## src/rtl/fft_pkg.sv

```systemverilog
// Shared constants, loader FSM state type and index bit-reversal helper for the FFT frame loader.
package fft_pkg;

   localparam int DATA_W = 32;
   localparam int LOG2N  = 4;
   localparam int N      = 1 << LOG2N;

   typedef enum logic [1:0] {
      FILL  = 2'd0,
      DRAIN = 2'd1,
      SWAP  = 2'd2
   } state_t;

   // Reverses the low w bits of i; bits at and above w come back as zero.
   function automatic logic [15:0] bitrev(input logic [15:0] i, input int w);
      logic [15:0] r;
      r = '0;
      for (int b = 0; b < 16; b++) begin
         if (b < w) r[b] = i[4'(w - 1 - b)];
      end
      return r;
   endfunction

endpackage

```

## src/rtl/fft_bitrev_addr.sv

```systemverilog
// Combinational frame-index remapper: bit-reversed when BITREV_EN is defined, natural order otherwise.
module fft_bitrev_addr #(
   parameter int W = fft_pkg::LOG2N
) (
   input  logic [W-1:0] idx,
   output logic [W-1:0] addr
);

`ifdef BITREV_EN
   assign addr = W'(fft_pkg::bitrev(16'(idx), W));
`else
   assign addr = idx;
`endif

endmodule

```

## src/rtl/fft_frame_loader.sv

```systemverilog
// Drains the sample FIFO into a ping-pong frame memory for the FFT core.
// Optional BITREV_EN build macro stores each frame in bit-reversed index order.
//
//   state | meaning
//   FILL  | issuing FIFO reads / memory writes into wr_bank (stalls while that bank is full)
//   DRAIN | all N reads issued, waiting for the last in-flight write
//   SWAP  | one cycle: mark wr_bank full, move to the other bank, clear counters
module fft_frame_loader #(
   parameter int DATA_W = fft_pkg::DATA_W,
   parameter int LOG2N  = fft_pkg::LOG2N
) (
   input  logic              Clk,
   input  logic              Rst,
   input  logic              EN,
   input  logic [DATA_W-1:0] fifo_data,
   input  logic              fifo_empty,
   output logic              fifo_rd,
   output logic              mem_we,
   output logic [LOG2N:0]    mem_addr,
   output logic [DATA_W-1:0] mem_data,
   output logic              frame_ready,
   output logic              frame_bank,
   input  logic              frame_ack
);

   import fft_pkg::state_t;
   import fft_pkg::FILL;
   import fft_pkg::DRAIN;
   import fft_pkg::SWAP;

   localparam int             N_PTS = 1 << LOG2N;
   localparam logic [LOG2N:0] N_CNT = N_PTS[LOG2N:0];
   localparam logic [LOG2N:0] ONE   = (LOG2N+1)'(1);

   state_t           state, state_nxt;
   logic [LOG2N:0]   rd_cnt, wr_cnt;
   logic             wr_bank;
   logic [1:0]       bank_full, bank_full_nxt;
   logic             rd_q;
   logic             ack_ok;
   logic [LOG2N-1:0] wr_idx_map;

   fft_bitrev_addr #(.W(LOG2N)) u_bitrev_addr (
      .idx  (wr_cnt[LOG2N-1:0]),
      .addr (wr_idx_map)
   );

   assign fifo_rd = (state == FILL) && EN && !fifo_empty && !bank_full[wr_bank] && (rd_cnt < N_CNT);

   // frame_bank always names the oldest full bank, so an ack frees exactly that one.
   assign ack_ok = frame_ack && frame_ready;

   always_comb begin
      state_nxt     = state;
      bank_full_nxt = bank_full;
      case (state)
         FILL:    if (rd_cnt == N_CNT) state_nxt = DRAIN;
         DRAIN:   if (wr_cnt == N_CNT) state_nxt = SWAP;
         SWAP:    state_nxt = FILL;
         default: state_nxt = FILL;
      endcase
      if (ack_ok)         bank_full_nxt[frame_bank] = 1'b0;
      if (state == SWAP)  bank_full_nxt[wr_bank]    = 1'b1;
   end

   always_ff @(posedge Clk) begin
      if (Rst) begin
         state       <= FILL;
         rd_cnt      <= '0;
         wr_cnt      <= '0;
         wr_bank     <= 1'b0;
         bank_full   <= '0;
         rd_q        <= 1'b0;
         mem_we      <= 1'b0;
         mem_addr    <= '0;
         mem_data    <= '0;
         frame_ready <= 1'b0;
         frame_bank  <= 1'b0;
      end else begin
         state       <= state_nxt;
         bank_full   <= bank_full_nxt;
         frame_ready <= |bank_full_nxt;
         rd_q        <= fifo_rd;
         mem_we      <= rd_q;
         if (ack_ok)  frame_bank <= ~frame_bank;
         if (fifo_rd) rd_cnt <= rd_cnt + ONE;
         // FIFO data for a read issued last cycle is valid now.
         if (rd_q) begin
            mem_data <= fifo_data;
            mem_addr <= {wr_bank, wr_idx_map};
            wr_cnt   <= wr_cnt + ONE;
         end
         if (state == SWAP) begin
            wr_bank <= ~wr_bank;
            rd_cnt  <= '0;
            wr_cnt  <= '0;
         end
      end
   end

endmodule

```

## config.mk

```make
export PLATFORM = ihp-sg13g2
export DESIGN_NAME = fft_frame_loader
export DESIGN_NICKNAME = d
export VERILOG_FILES = /design/src/rtl/fft_pkg.sv /design/src/rtl/fft_bitrev_addr.sv /design/src/rtl/fft_frame_loader.sv
export SDC_FILE = /design/constraint.sdc
export NUM_CORES = 1
export LEC_CHECK = 0
export BUFFER_PORTS_ARGS = -buffer_cell sg13g2_buf_2
export CORE_MARGIN = 22
export CORE_UTILIZATION = 46
export DETAILED_ROUTE_END_ITERATION = 16
export GPL_TIMING_DRIVEN = 0
export HOLD_SLACK_MARGIN = 0.08
export PLACE_DENSITY = 0.81
export SETUP_SLACK_MARGIN = 0.1
export SLEW_MARGIN = 15
export SYNTH_ARGS = -nofsm -noshare
export SYNTH_HDL_FRONTEND = slang
export SYNTH_HIERARCHICAL = 1
export SYNTH_SLANG_ARGS = --single-unit
```

## constraint.sdc

```tcl
create_clock -name Clk -period 1.14 [get_ports Clk]
set_clock_uncertainty 0.1 [all_clocks]
set_input_delay 0.228 -clock Clk [delete_from_list [all_inputs] [get_ports Clk]]
set_output_delay 0.228 -clock Clk [all_outputs]
set_load 0.01 [all_outputs]
```

==> results.txt, run 1 <==
outcome -> complete, but fails checks
failing checks -> setup timing
number of diodes -> 0
Crit path required time -> 1.15 ns
first-pass GRT wire length -> 14,700 um
FF+latch area -> 0.00275 mm^2
slew margin rel. -> 91.9%
wl on Metal2 -> 5640 um
Slew @ Worst Pin -> 0.204 ns
GR Overflow Total -> 0
pwr dens -> 557 mW/mm^2
P&R area growth vs syn -> 46.0%
# port buffers -> 76
cts bufs inserted -> 9
crit path DAT -> 1.17 ns
Tap Cells -> 0
vias in the first global route -> 2,246
maximum vdd drop -> 6.52 mV
Seq/Total Area, Yosys -> 59.9%
top sig layer -> Metal4
RSZ-0062 raised after global routing -> true
num ports -> 78
Avg Cell Area, Syn -> 17.8 um^2
drt drc -> 0
# rows -> 26
Via-to-Cell Ratio -> 5.17
Final Max Slew Viols -> 0
max-fanout violation count -> 0
#FFs+latches synth -> 56
final WL -> 10,200 um
DP HPWL -> 7270 um
final hold vios -> 0
Tcrit/Tclk final -> 102%
crit end category -> register
Worst-Skew Late Latency -> 0.23 ns
Leakage Power -> 239 nW
Yosys cell types -> 29
crit-path max FO -> 3
Critical Path Max Stage Delay -> 0.20 ns
initial core utilization -> 46.9%
Ys Warns -> 4
Hold Path Class -> in -> reg
core footprint -> 0.00977 mm^2
DP Worst Slack -> -0.275 ns
Final setup viols -> 2
vias -> 2,341
WL Metal3 -> 4260 um
worst-path cell chain -> or3_2, buf_1, buf_8, buf_8, nor4_2, mux2_1
Clock Sinks -> 56
critical path class -> reg -> reg
max-cap viol count -> 0
Final min period -> 1.16 ns
initial drt markers -> 144
die height -> 144 um
Metal4 routed WL -> 316 um
gr usage total -> 6.50%
largest net degree at the start of global routing -> 9
# fillers -> 465
Worst setup SP type -> register
initial antenna violation count -> 0
commonest register cell after synthesis -> dfrbpq_1
post-layout power -> 3.72 mW
cell count after synthesis -> 257
CTS clk-pin slew, worst paths -> 0.05 ns
worst setup margin -> -0.0209 ns
hold_ws -> 0.144 ns
Die X -> 144 um
clk root buf -> buf_4
wire per inst -> 22.5 um
Routed Antenna Nets -> 0
Achievable Freq -> 0.861 GHz
CTS tree -> built
CP most frequent cell -> buf_8
nets -> 492
share of post-route cells with drive strength above 1 -> 27.4%
CP max stage cell -> dfrbpq_2
CTS H-tree lvls -> 3
die area -> 0.0207 mm^2
First-pass DRT Iterations -> 4
clk buf depth -> 2
Multi-input gate area -> 0.00164 mm^2
synthesized area -> 0.00458 mm^2
GPL Wtd Cong -> 0.495
-- cell usage after synthesis (all sizes together) (2+ instances only) --
library cell / number / area, um^2
nor2: 6 / 43.5
xor2: 3 / 43.5
a21oi: 43 / 390
o21ai: 3 / 27.2
xnor2: 2 / 29.0
dfrbpq: 56 / 2740
nand2: 40 / 290
nor4: 5 / 76.2
buf: 20 / 167
nand2b: 40 / 368
or2: 2 / 18.1
nor3: 10 / 98.0
inv: 8 / 43.5
mux2: 5 / 92.5
nand3: 4 / 36.3
nor2b: 3 / 30.8
-- logic make-up after synthesis --
logic type | Yosys count | share of synthesized area (%)
buf+inv | 28 | 4.59
xor+xnor | 5 | 1.58
compound gates | 48 | 9.62
simple gates | 114 | 22.1
flops | 56 | 59.9
mux | 5 | 2.02
other cells | 1 | 0.158
-- registers in the layout, indices dropped and copies added (netlist names) --
name	flops
frame_bank	1
rd_q	1
state	2
mem_data	32
rd_cnt	5
wr_bank	1
mem_we	1
bank_full	2
frame_ready	1
mem_addr	5
wr_cnt	5
-- layout make-up --
| type | count | share of cell area (%) |
|---|---|---|
| timing repair buffer | 132 | 22.2 |
| multi-input combinational | 172 | 24.5 |
| clock buffer | 9 | 1.95 |
| inverter | 8 | 0.651 |
| buffer | 20 | 3.44 |
| sequential | 56 | 41.1 |
| tie | 56 | 6.08 |
-- path summary, 6_finish.rpt --
path,from,to,slack (ns),cells past startpoint
hold / removal,Rst,rd_cnt[2],0.14,3
hold reg to reg,mem_data[11],mem_data[11],0.20,2
setup reg to reg,state[1],rd_cnt[1],-0.02,6
setup / recovery,state[1],rd_cnt[1],-0.02,6
-- placed cells by master, fill, tap and decap left out, types with 6 or more instances in the layout --
master,synthesis,final
buf_2,12,90
tiehi,1,56
dfrbpq_1,56,52
a21oi_1,43,42
nand2_1,40,39
nand2b_1,39,39
dlygate4sd3_1,0,32
buf_1,8,19
buf_4,0,11
buf_8,0,9
nor3_1,9,9
inv_1,8,8
nor2_1,6,6
-- what timing repair did --
action                     in CTS  in global routing
pin swaps                       5                  1
setup endpoints to repair      41                 33
hold endpoints to repair       31                  1
setup buffers                   5                  4
gates resized for setup        24                 10
hold buffers                   31                  1
-- worst max-delay path: cells and delay by family, from the launching register on --
kind,cells,cell delay [ns]
and+or+nand+nor,2,0.31
buffers and inverters,3,0.24
DFF,1,0.20
muxes,1,0.20
-- power breakdown --
part	internal (mW)	switching [mW]
Combinational	0.186	0.136
Clock	0.291	0.388
Sequential	2.70	0.0169
-- through the flow --
step	setup TNS [ns]	area [um^2]	instances	utilization, %
global placement	0	5670	388	58.1
global route	-0.126	6690	453	68.5
finish	-0.0234	6690	453	68.5
floorplan	0	4980	312	-
CTS	-0.0167	6560	448	67.1
detailed placement	-8.71	5780	403	59.2
-- per-layer routing --
metal | vias up | GRT usage [%]
Metal5 | - | 0
Metal4 | 0 | 0
Metal3 | 55 | 9.31
Metal2 | 1055 | 17.8
Metal1 | 1231 | -
Power figures use the tool's default switching activity.
==> run 2, diff against run 1 <==
- PLACE_DENSITY: 0.81 -> 0.82
==> run 2 against run 1 <==
Net effect:
- the run still ends with setup timing unresolved
- via count shrank 1.0%
- hold slack lost 0.0051 ns
- cell area shrank 0.62%
- sequential power is essentially flat
- non-clock buffer count shrank 1
- fmax shrank 0.13%
- combinational power is essentially flat
- flip-flop and latch count is the same
- die area is the same
- register-to-register slack gained 0.07 ns
- first-iteration DRC count shrank 2.8%
- critical path type is now reg -> out
- critical endpoint is now fifo_rd
- largest power group unchanged
- highest routed layer unchanged
==> results.txt, run 2 (synthesis gave the netlist of run 1 again) <==
outcome -> complete, but fails checks (unchanged)
failing checks -> setup timing (unchanged)
Slew @ Worst Pin -> 0.211 ns (was 0.204 ns)
share of post-route cells with drive strength above 1 -> 27.0% (was 27.4%)
max-fanout violation count -> 0 (unchanged)
CTS tree -> built (unchanged)
Clock Sinks -> 56 (unchanged)
clk root buf -> buf_4 (unchanged)
Routed Antenna Nets -> 0 (unchanged)
initial core utilization -> 46.9% (unchanged)
Critical Path Max Stage Delay -> 0.20 ns (about the same)
worst-path cell chain -> mux2_2, nor3_2, buf_2 (was or3_2, buf_1, buf_8, buf_8, nor4_2, mux2_1)
Leakage Power -> 236 nW (was 239 nW)
num ports -> 78 (unchanged)
Final min period -> 1.16 ns (about the same)
nets -> 491 (was 492)
gr usage total -> 6.93% (was 6.50%)
most used cells in the layout excluding fill and tap cells -> buf_2, tiehi, dfrbpq_1 (unchanged)
die height -> 144 um (unchanged)
Hold Path Class -> in -> reg (unchanged)
core footprint -> 0.00977 mm^2 (unchanged)
Tap Cells -> 0 (unchanged)
CP max stage cell -> dfrbpq_2 (unchanged)
GPL Wtd Cong -> 0.493 (was 0.495)
Via-to-Cell Ratio -> 5.13 (was 5.17)
# rows -> 26 (unchanged)
max reg flops -> 32 (unchanged)
post-layout power -> 3.73 mW (was 3.72 mW)
cts bufs inserted -> 9 (unchanged)
# port buffers -> 76 (unchanged)
drt drc -> 0 (unchanged)
WP buf/inv -> 1 (was 3)
Worst-Skew Late Latency -> 0.23 ns (about the same)
Metal4 routed WL -> 249 um (was 316 um)
First-pass DRT Iterations -> 4 (unchanged)
die area -> 0.0207 mm^2 (unchanged)
worst setup margin -> -0.0225 ns (was -0.0209 ns)
slew margin rel. -> 91.6% (was 91.9%)
wire per inst -> 23.0 um (was 22.5 um)
crit end category -> output port (was register)
wl on Metal2 -> 5910 um (was 5640 um)
CTS clk-pin slew, worst paths -> 0.05 ns (about the same)
commonest non-fill, non-tap cell in the layout -> buf_2 (unchanged)
Achievable Freq -> 0.860 GHz (was 0.861 GHz)
critical path's top delay family -> flip-flops (was simple AND/OR/NAND/NOR gates)
final WL -> 10,400 um (was 10,200 um)
pwr dens -> 562 mW/mm^2 (was 557 mW/mm^2)
WL Metal3 -> 4220 um (was 4260 um)
Tcrit/Tclk final -> 102% (about the same)
vias -> 2,317 (was 2,341)
CTS H-tree lvls -> 3 (unchanged)
Post-Layout Cell Count -> 452 (was 453)
GR Overflow Total -> 0 (unchanged)
crit path DAT -> 0.83 ns (was 1.17 ns)
vias in the first global route -> 2,289 (was 2,246)
DP HPWL -> 7590 um (was 7270 um)
number of diodes -> 0 (unchanged)
RSZ-0062 raised after global routing -> true (unchanged)
initial antenna violation count -> 0 (unchanged)
first-pass GRT wire length -> 15,500 um (was 14,700 um)
crit-path max FO -> 2 (was 3)
maximum vdd drop -> 10.7 mV (was 6.52 mV)
max-cap viol count -> 0 (unchanged)
Worst setup SP type -> register (unchanged)
Final setup viols -> 1 (was 2)
most flop-heavy register -> mem_data (unchanged)
Die X -> 144 um (unchanged)
Final Max Slew Viols -> 0 (unchanged)
Crit path required time -> 0.81 ns (was 1.15 ns)
final hold vios -> 0 (unchanged)
P&R area growth vs syn -> 45.1% (was 46.0%)
initial drt markers -> 140 (was 144)
critical path class -> reg -> out (was reg -> reg)
clk buf depth -> 2 (unchanged)
Placed Cells incl. Taps -> 403 (unchanged)
largest net degree at the start of global routing -> 9 (unchanged)
[run 2: changes by cell type in the layout (fill, tap and decap cells not counted), sizes merged]
cell / previous run / this run
buf: 129 / 128
[run 2: report_power, final]
part	switching [mW]	internal [mW]	total, mW
logic	0.135	0.184	0.319
registers	0.0174	2.70	2.72
clock network	0.401	0.291	0.692
[run 2: repair_timing]
item,in CTS,in global routing
hold buffers,32,0
gates resized for setup,16,15
setup buffers,4,4
pin swaps,3,2
endpoints found under the hold margin,32,0
setup endpoints to repair,41,43
[run 2: area by class of cell]
| cell class | instances | area, um^2 |
|---|---|---|
| Fill cell | 478 | 3120 |
| Sequential cell | 56 | 2750 |
| Multi-Input combinational cell | 172 | 1640 |
| Timing Repair Buffer | 131 | 1480 |
| Tie cell | 56 | 406 |
| Buffer | 20 | 201 |
| Clock buffer | 9 | 131 |
| Inverter | 8 | 43.5 |
[run 2: per-layer routing]
layer	share of wire (%)	global-route usage, %
Metal2	57	19.5
Metal5	0	0
Metal3	41	9.54
Metal4	2.4	0
[run 2: per-stage QoR]
stage,utilization [%],setup WS [ns],cell area (um^2),hold WS (ns),TNS (ns)
finish,68.1,-0.0225,6650,0.139,-0.0225
global route,68.1,-0.0747,6650,0.125,-0.0747
CTS,66.9,-0.0318,6530,0.130,-0.0318
detailed placement,59.2,-0.247,5780,0.195,-7.44
global placement,58.1,0.102,5670,0.191,0
floorplan,-,0.180,4980,0.178,0
[run 2: worst min-delay path, cell delays in order]
cell	delay (ns)
buf_2	0.07
nor3_1	0.04
mux2_1	0.11
[run 2: path summary, 6_finish.rpt]
check | from | end | slack (ns) | cells past startpoint
setup / recovery | wr_bank | fifo_rd | -0.02 | 3
hold / removal | Rst | rd_cnt[2] | 0.14 | 3
setup reg to reg | state[0] | rd_cnt[3] | 0.05 | 5
hold reg to reg | mem_data[8] | mem_data[8] | 0.21 | 2
==> run 3, diff against run 2 <==
- PLACE_DENSITY: 0.82 -> 0.72
==> run 3 against run 2 <==
Net effect:
- the run still ends with setup timing unresolved
- core utilization decreased by 0.24 points
- critical path type unchanged
- critical path depth unchanged
- register-to-register slack lost 0.05 ns
- setup slack got worse by 0.0039 ns
- clock-buffer cell count is the same
- highest routed layer unchanged
- flip-flop and latch count unchanged
- sequential power about the same
- die area did not move
- cell area shrank 0.35%
==> results.txt, run 3 (synthesis gave the netlist of run 1 again) <==
outcome -> complete, but fails checks (unchanged)
failing checks -> setup timing (unchanged)
Tcrit/Tclk final -> 102% (about the same)
slew margin rel. -> 91.9% (was 91.6%)
initial drt markers -> 83 (was 140)
P&R area growth vs syn -> 44.6% (was 45.1%)
Routed Antenna Nets -> 0 (unchanged)
Leakage Power -> 237 nW (was 236 nW)
wire per inst -> 22.0 um (was 23.0 um)
cts bufs inserted -> 9 (unchanged)
Worst-Skew Late Latency -> 0.24 ns (was 0.23 ns)
Worst Hold Path Cells -> 3 (unchanged)
Clock Sinks -> 56 (unchanged)
largest net degree at the start of global routing -> 9 (unchanged)
commonest non-fill, non-tap cell in the layout -> buf_2 (unchanged)
core footprint -> 0.00977 mm^2 (unchanged)
max-cap viol count -> 0 (unchanged)
vias -> 2,207 (was 2,317)
Via-to-Cell Ratio -> 4.92 (was 5.13)
first-pass GRT wire length -> 15,300 um (was 15,500 um)
final instance area -> 0.00662 mm^2 (was 0.00665 mm^2)
final hold vios -> 0 (unchanged)
most flop-heavy register -> mem_data (unchanged)
CTS tree -> built (unchanged)
Final setup viols -> 1 (unchanged)
die height -> 144 um (unchanged)
RSZ-0062 raised after global routing -> true (unchanged)
crit-path max FO -> 2 (unchanged)
critical path class -> reg -> out (unchanged)
Net Sw Frac -> 14.7% (was 14.8%)
min-delay src -> fifo_data[19] (was Rst)
Post-DP Area -> 0.00578 mm^2 (unchanged)
cells on worst reg2reg path -> 5 (unchanged)
Die X -> 144 um (unchanged)
switching power -> 547 uW (was 553 uW)
share of total power in sequential cells -> 73.0% (was 72.9%)
max reg flops -> 32 (unchanged)
Slew @ Worst Pin -> 0.202 ns (was 0.211 ns)
top sig layer -> Metal4 (unchanged)
maximum vdd drop -> 8.91 mV (was 10.7 mV)
crit path DAT -> 0.84 ns (was 0.83 ns)
crit end category -> output port (unchanged)
reg2reg start -> wr_bank (was state[0])
Crit path required time -> 0.81 ns (about the same)
number of diodes -> 0 (unchanged)
First-pass DRT Iterations -> 4 (unchanged)
num ports -> 78 (unchanged)
Clk pwr share -> 18.6% (was 18.5%)
GR Overflow Total -> 0 (unchanged)
most used cells in the layout excluding fill and tap cells -> buf_2, tiehi, dfrbpq_1 (unchanged)
Logic pwr share -> 8.4% (was 8.5%)
GPL Wtd Cong -> 0.505 (was 0.493)
# port buffers -> 76 (unchanged)
Final Max Slew Viols -> 0 (unchanged)
# rows -> 26 (unchanged)
Worst setup SP type -> register (unchanged)
R2R setup slack -> 0 ns (was 0.05 ns)
vias in the first global route -> 2,359 (was 2,289)
Tap Cells -> 0 (unchanged)
initial antenna violation count -> 0 (unchanged)
clk buf depth -> 2 (unchanged)
capturing point of the worst reg2reg path -> rd_cnt[3] (unchanged)
pwr dens -> 562 mW/mm^2 (about the same)
final WL -> 9860 um (was 10,400 um)
die area -> 0.0207 mm^2 (unchanged)
hold_ws -> 0.0886 ns (was 0.139 ns)
Final min period -> 1.17 ns (was 1.16 ns)
CTS H-tree lvls -> 3 (unchanged)
Hold Path Class -> in -> reg (unchanged)
Metal4 routed WL -> 192 um (was 249 um)
nets -> 488 (was 491)
clk root buf -> buf_4 (unchanged)
DP HPWL -> 7380 um (was 7590 um)
share of post-route cells with drive strength above 1 -> 27.2% (was 27.0%)
WL Metal3 -> 4100 um (was 4220 um)
final core occ -> 67.8% (was 68.1%)
CTS clk-pin slew, worst paths -> 0.05 ns (about the same)
Achievable Freq -> 0.857 GHz (was 0.860 GHz)
drt drc -> 0 (unchanged)
max-fanout violation count -> 0 (unchanged)
Int Pwr -> 3.18 mW (about the same)
wl on Metal2 -> 5570 um (was 5910 um)
# fillers -> 495 (was 478)
hold endpoint -> mem_data[19] (was rd_cnt[2])
initial core utilization -> 46.9% (unchanged)
gr usage total -> 6.76% (was 6.93%)
worst setup margin -> -0.0264 ns (was -0.0225 ns)
run 3: cell count changes in the layout (fill, tap and decap cells not counted):
cell / before / now
buf_2: 92 / 91
buf_4: 11 / 12
a21oi_2: 1 / 0
dlygate4sd3_1: 32 / 30
buf_8: 7 / 8
a21oi_1: 42 / 43
buf_1: 18 / 16
run 3: area by class of cell:
class / instances / area, um^2 / share of cell area (%)
sequential: 56 / 2750 / 41.5
multi-input combinational: 172 / 1630 / 24.6
timing repair buffer: 128 / 1430 / 21.6
tie: 56 / 406 / 6.14
buffer: 20 / 230 / 3.48
clock buffer: 9 / 131 / 1.97
inverter: 8 / 43.5 / 0.657
run 3: routing by layer:
layer / track usage, % / up-vias
Metal1: - / 1221
Metal2: 18.2 / 958
Metal3: 9.80 / 28
Metal4: 0.163 / 0
Metal5: 0 / -
run 3: how the worst max path moves through the flow:
stage,from,to,slack (ns),depth (start not counted)
floorplan,wr_bank,rd_cnt[3],0.18,3
global placement,fifo_empty,rd_cnt[1],0.10,4
detailed placement,Rst,mem_data[28],-0.26,7
CTS,wr_bank,fifo_rd,-0.04,3
global route,wr_bank,fifo_rd,-0.08,3
finish,wr_bank,fifo_rd,-0.03,3
run 3: worst max-delay path: stages, from the launching register on:
cell and delay [ns]:
dfrbpq_2 0.20, mux2_2 0.19, nor3_2 0.11, buf_2 0.11
run 3: what timing repair did:
| action | CTS | global route |
|---|---|---|
| gates resized for setup | 23 | 9 |
| setup endpoints to repair | 40 | 36 |
| pin swaps | 3 | 3 |
| setup buffers | 4 | 3 |
| endpoints found under the hold margin | 29 | 1 |
| hold buffers | 29 | 1 |
run 3: power by group through the flow:
| stage | sequential (mW) | clock [mW] | combinational, mW |
|---|---|---|---|
| 5_1_grt | 2.72 | 0.786 | 0.342 |
| 2_1_floorplan | 2.76 | 0 | 0.112 |
| 3_5_place_dp | 2.76 | 0 | 0.225 |
| 6_report | 2.72 | 0.692 | 0.312 |
| 3_3_place_gp | 2.76 | 0 | 0.211 |
| 4_1_cts | 2.72 | 0.721 | 0.305 |
run 3: stage by stage:
stage	setup WS (ns)	setup TNS, ns	cells	power, mW
floorplan	0.180	0	312	2.88
global placement	0.101	0	388	2.97
detailed placement	-0.257	-7.69	403	2.98
CTS	-0.0355	-0.0355	445	3.74
global route	-0.0753	-0.109	449	3.85
finish	-0.0264	-0.0264	449	3.73
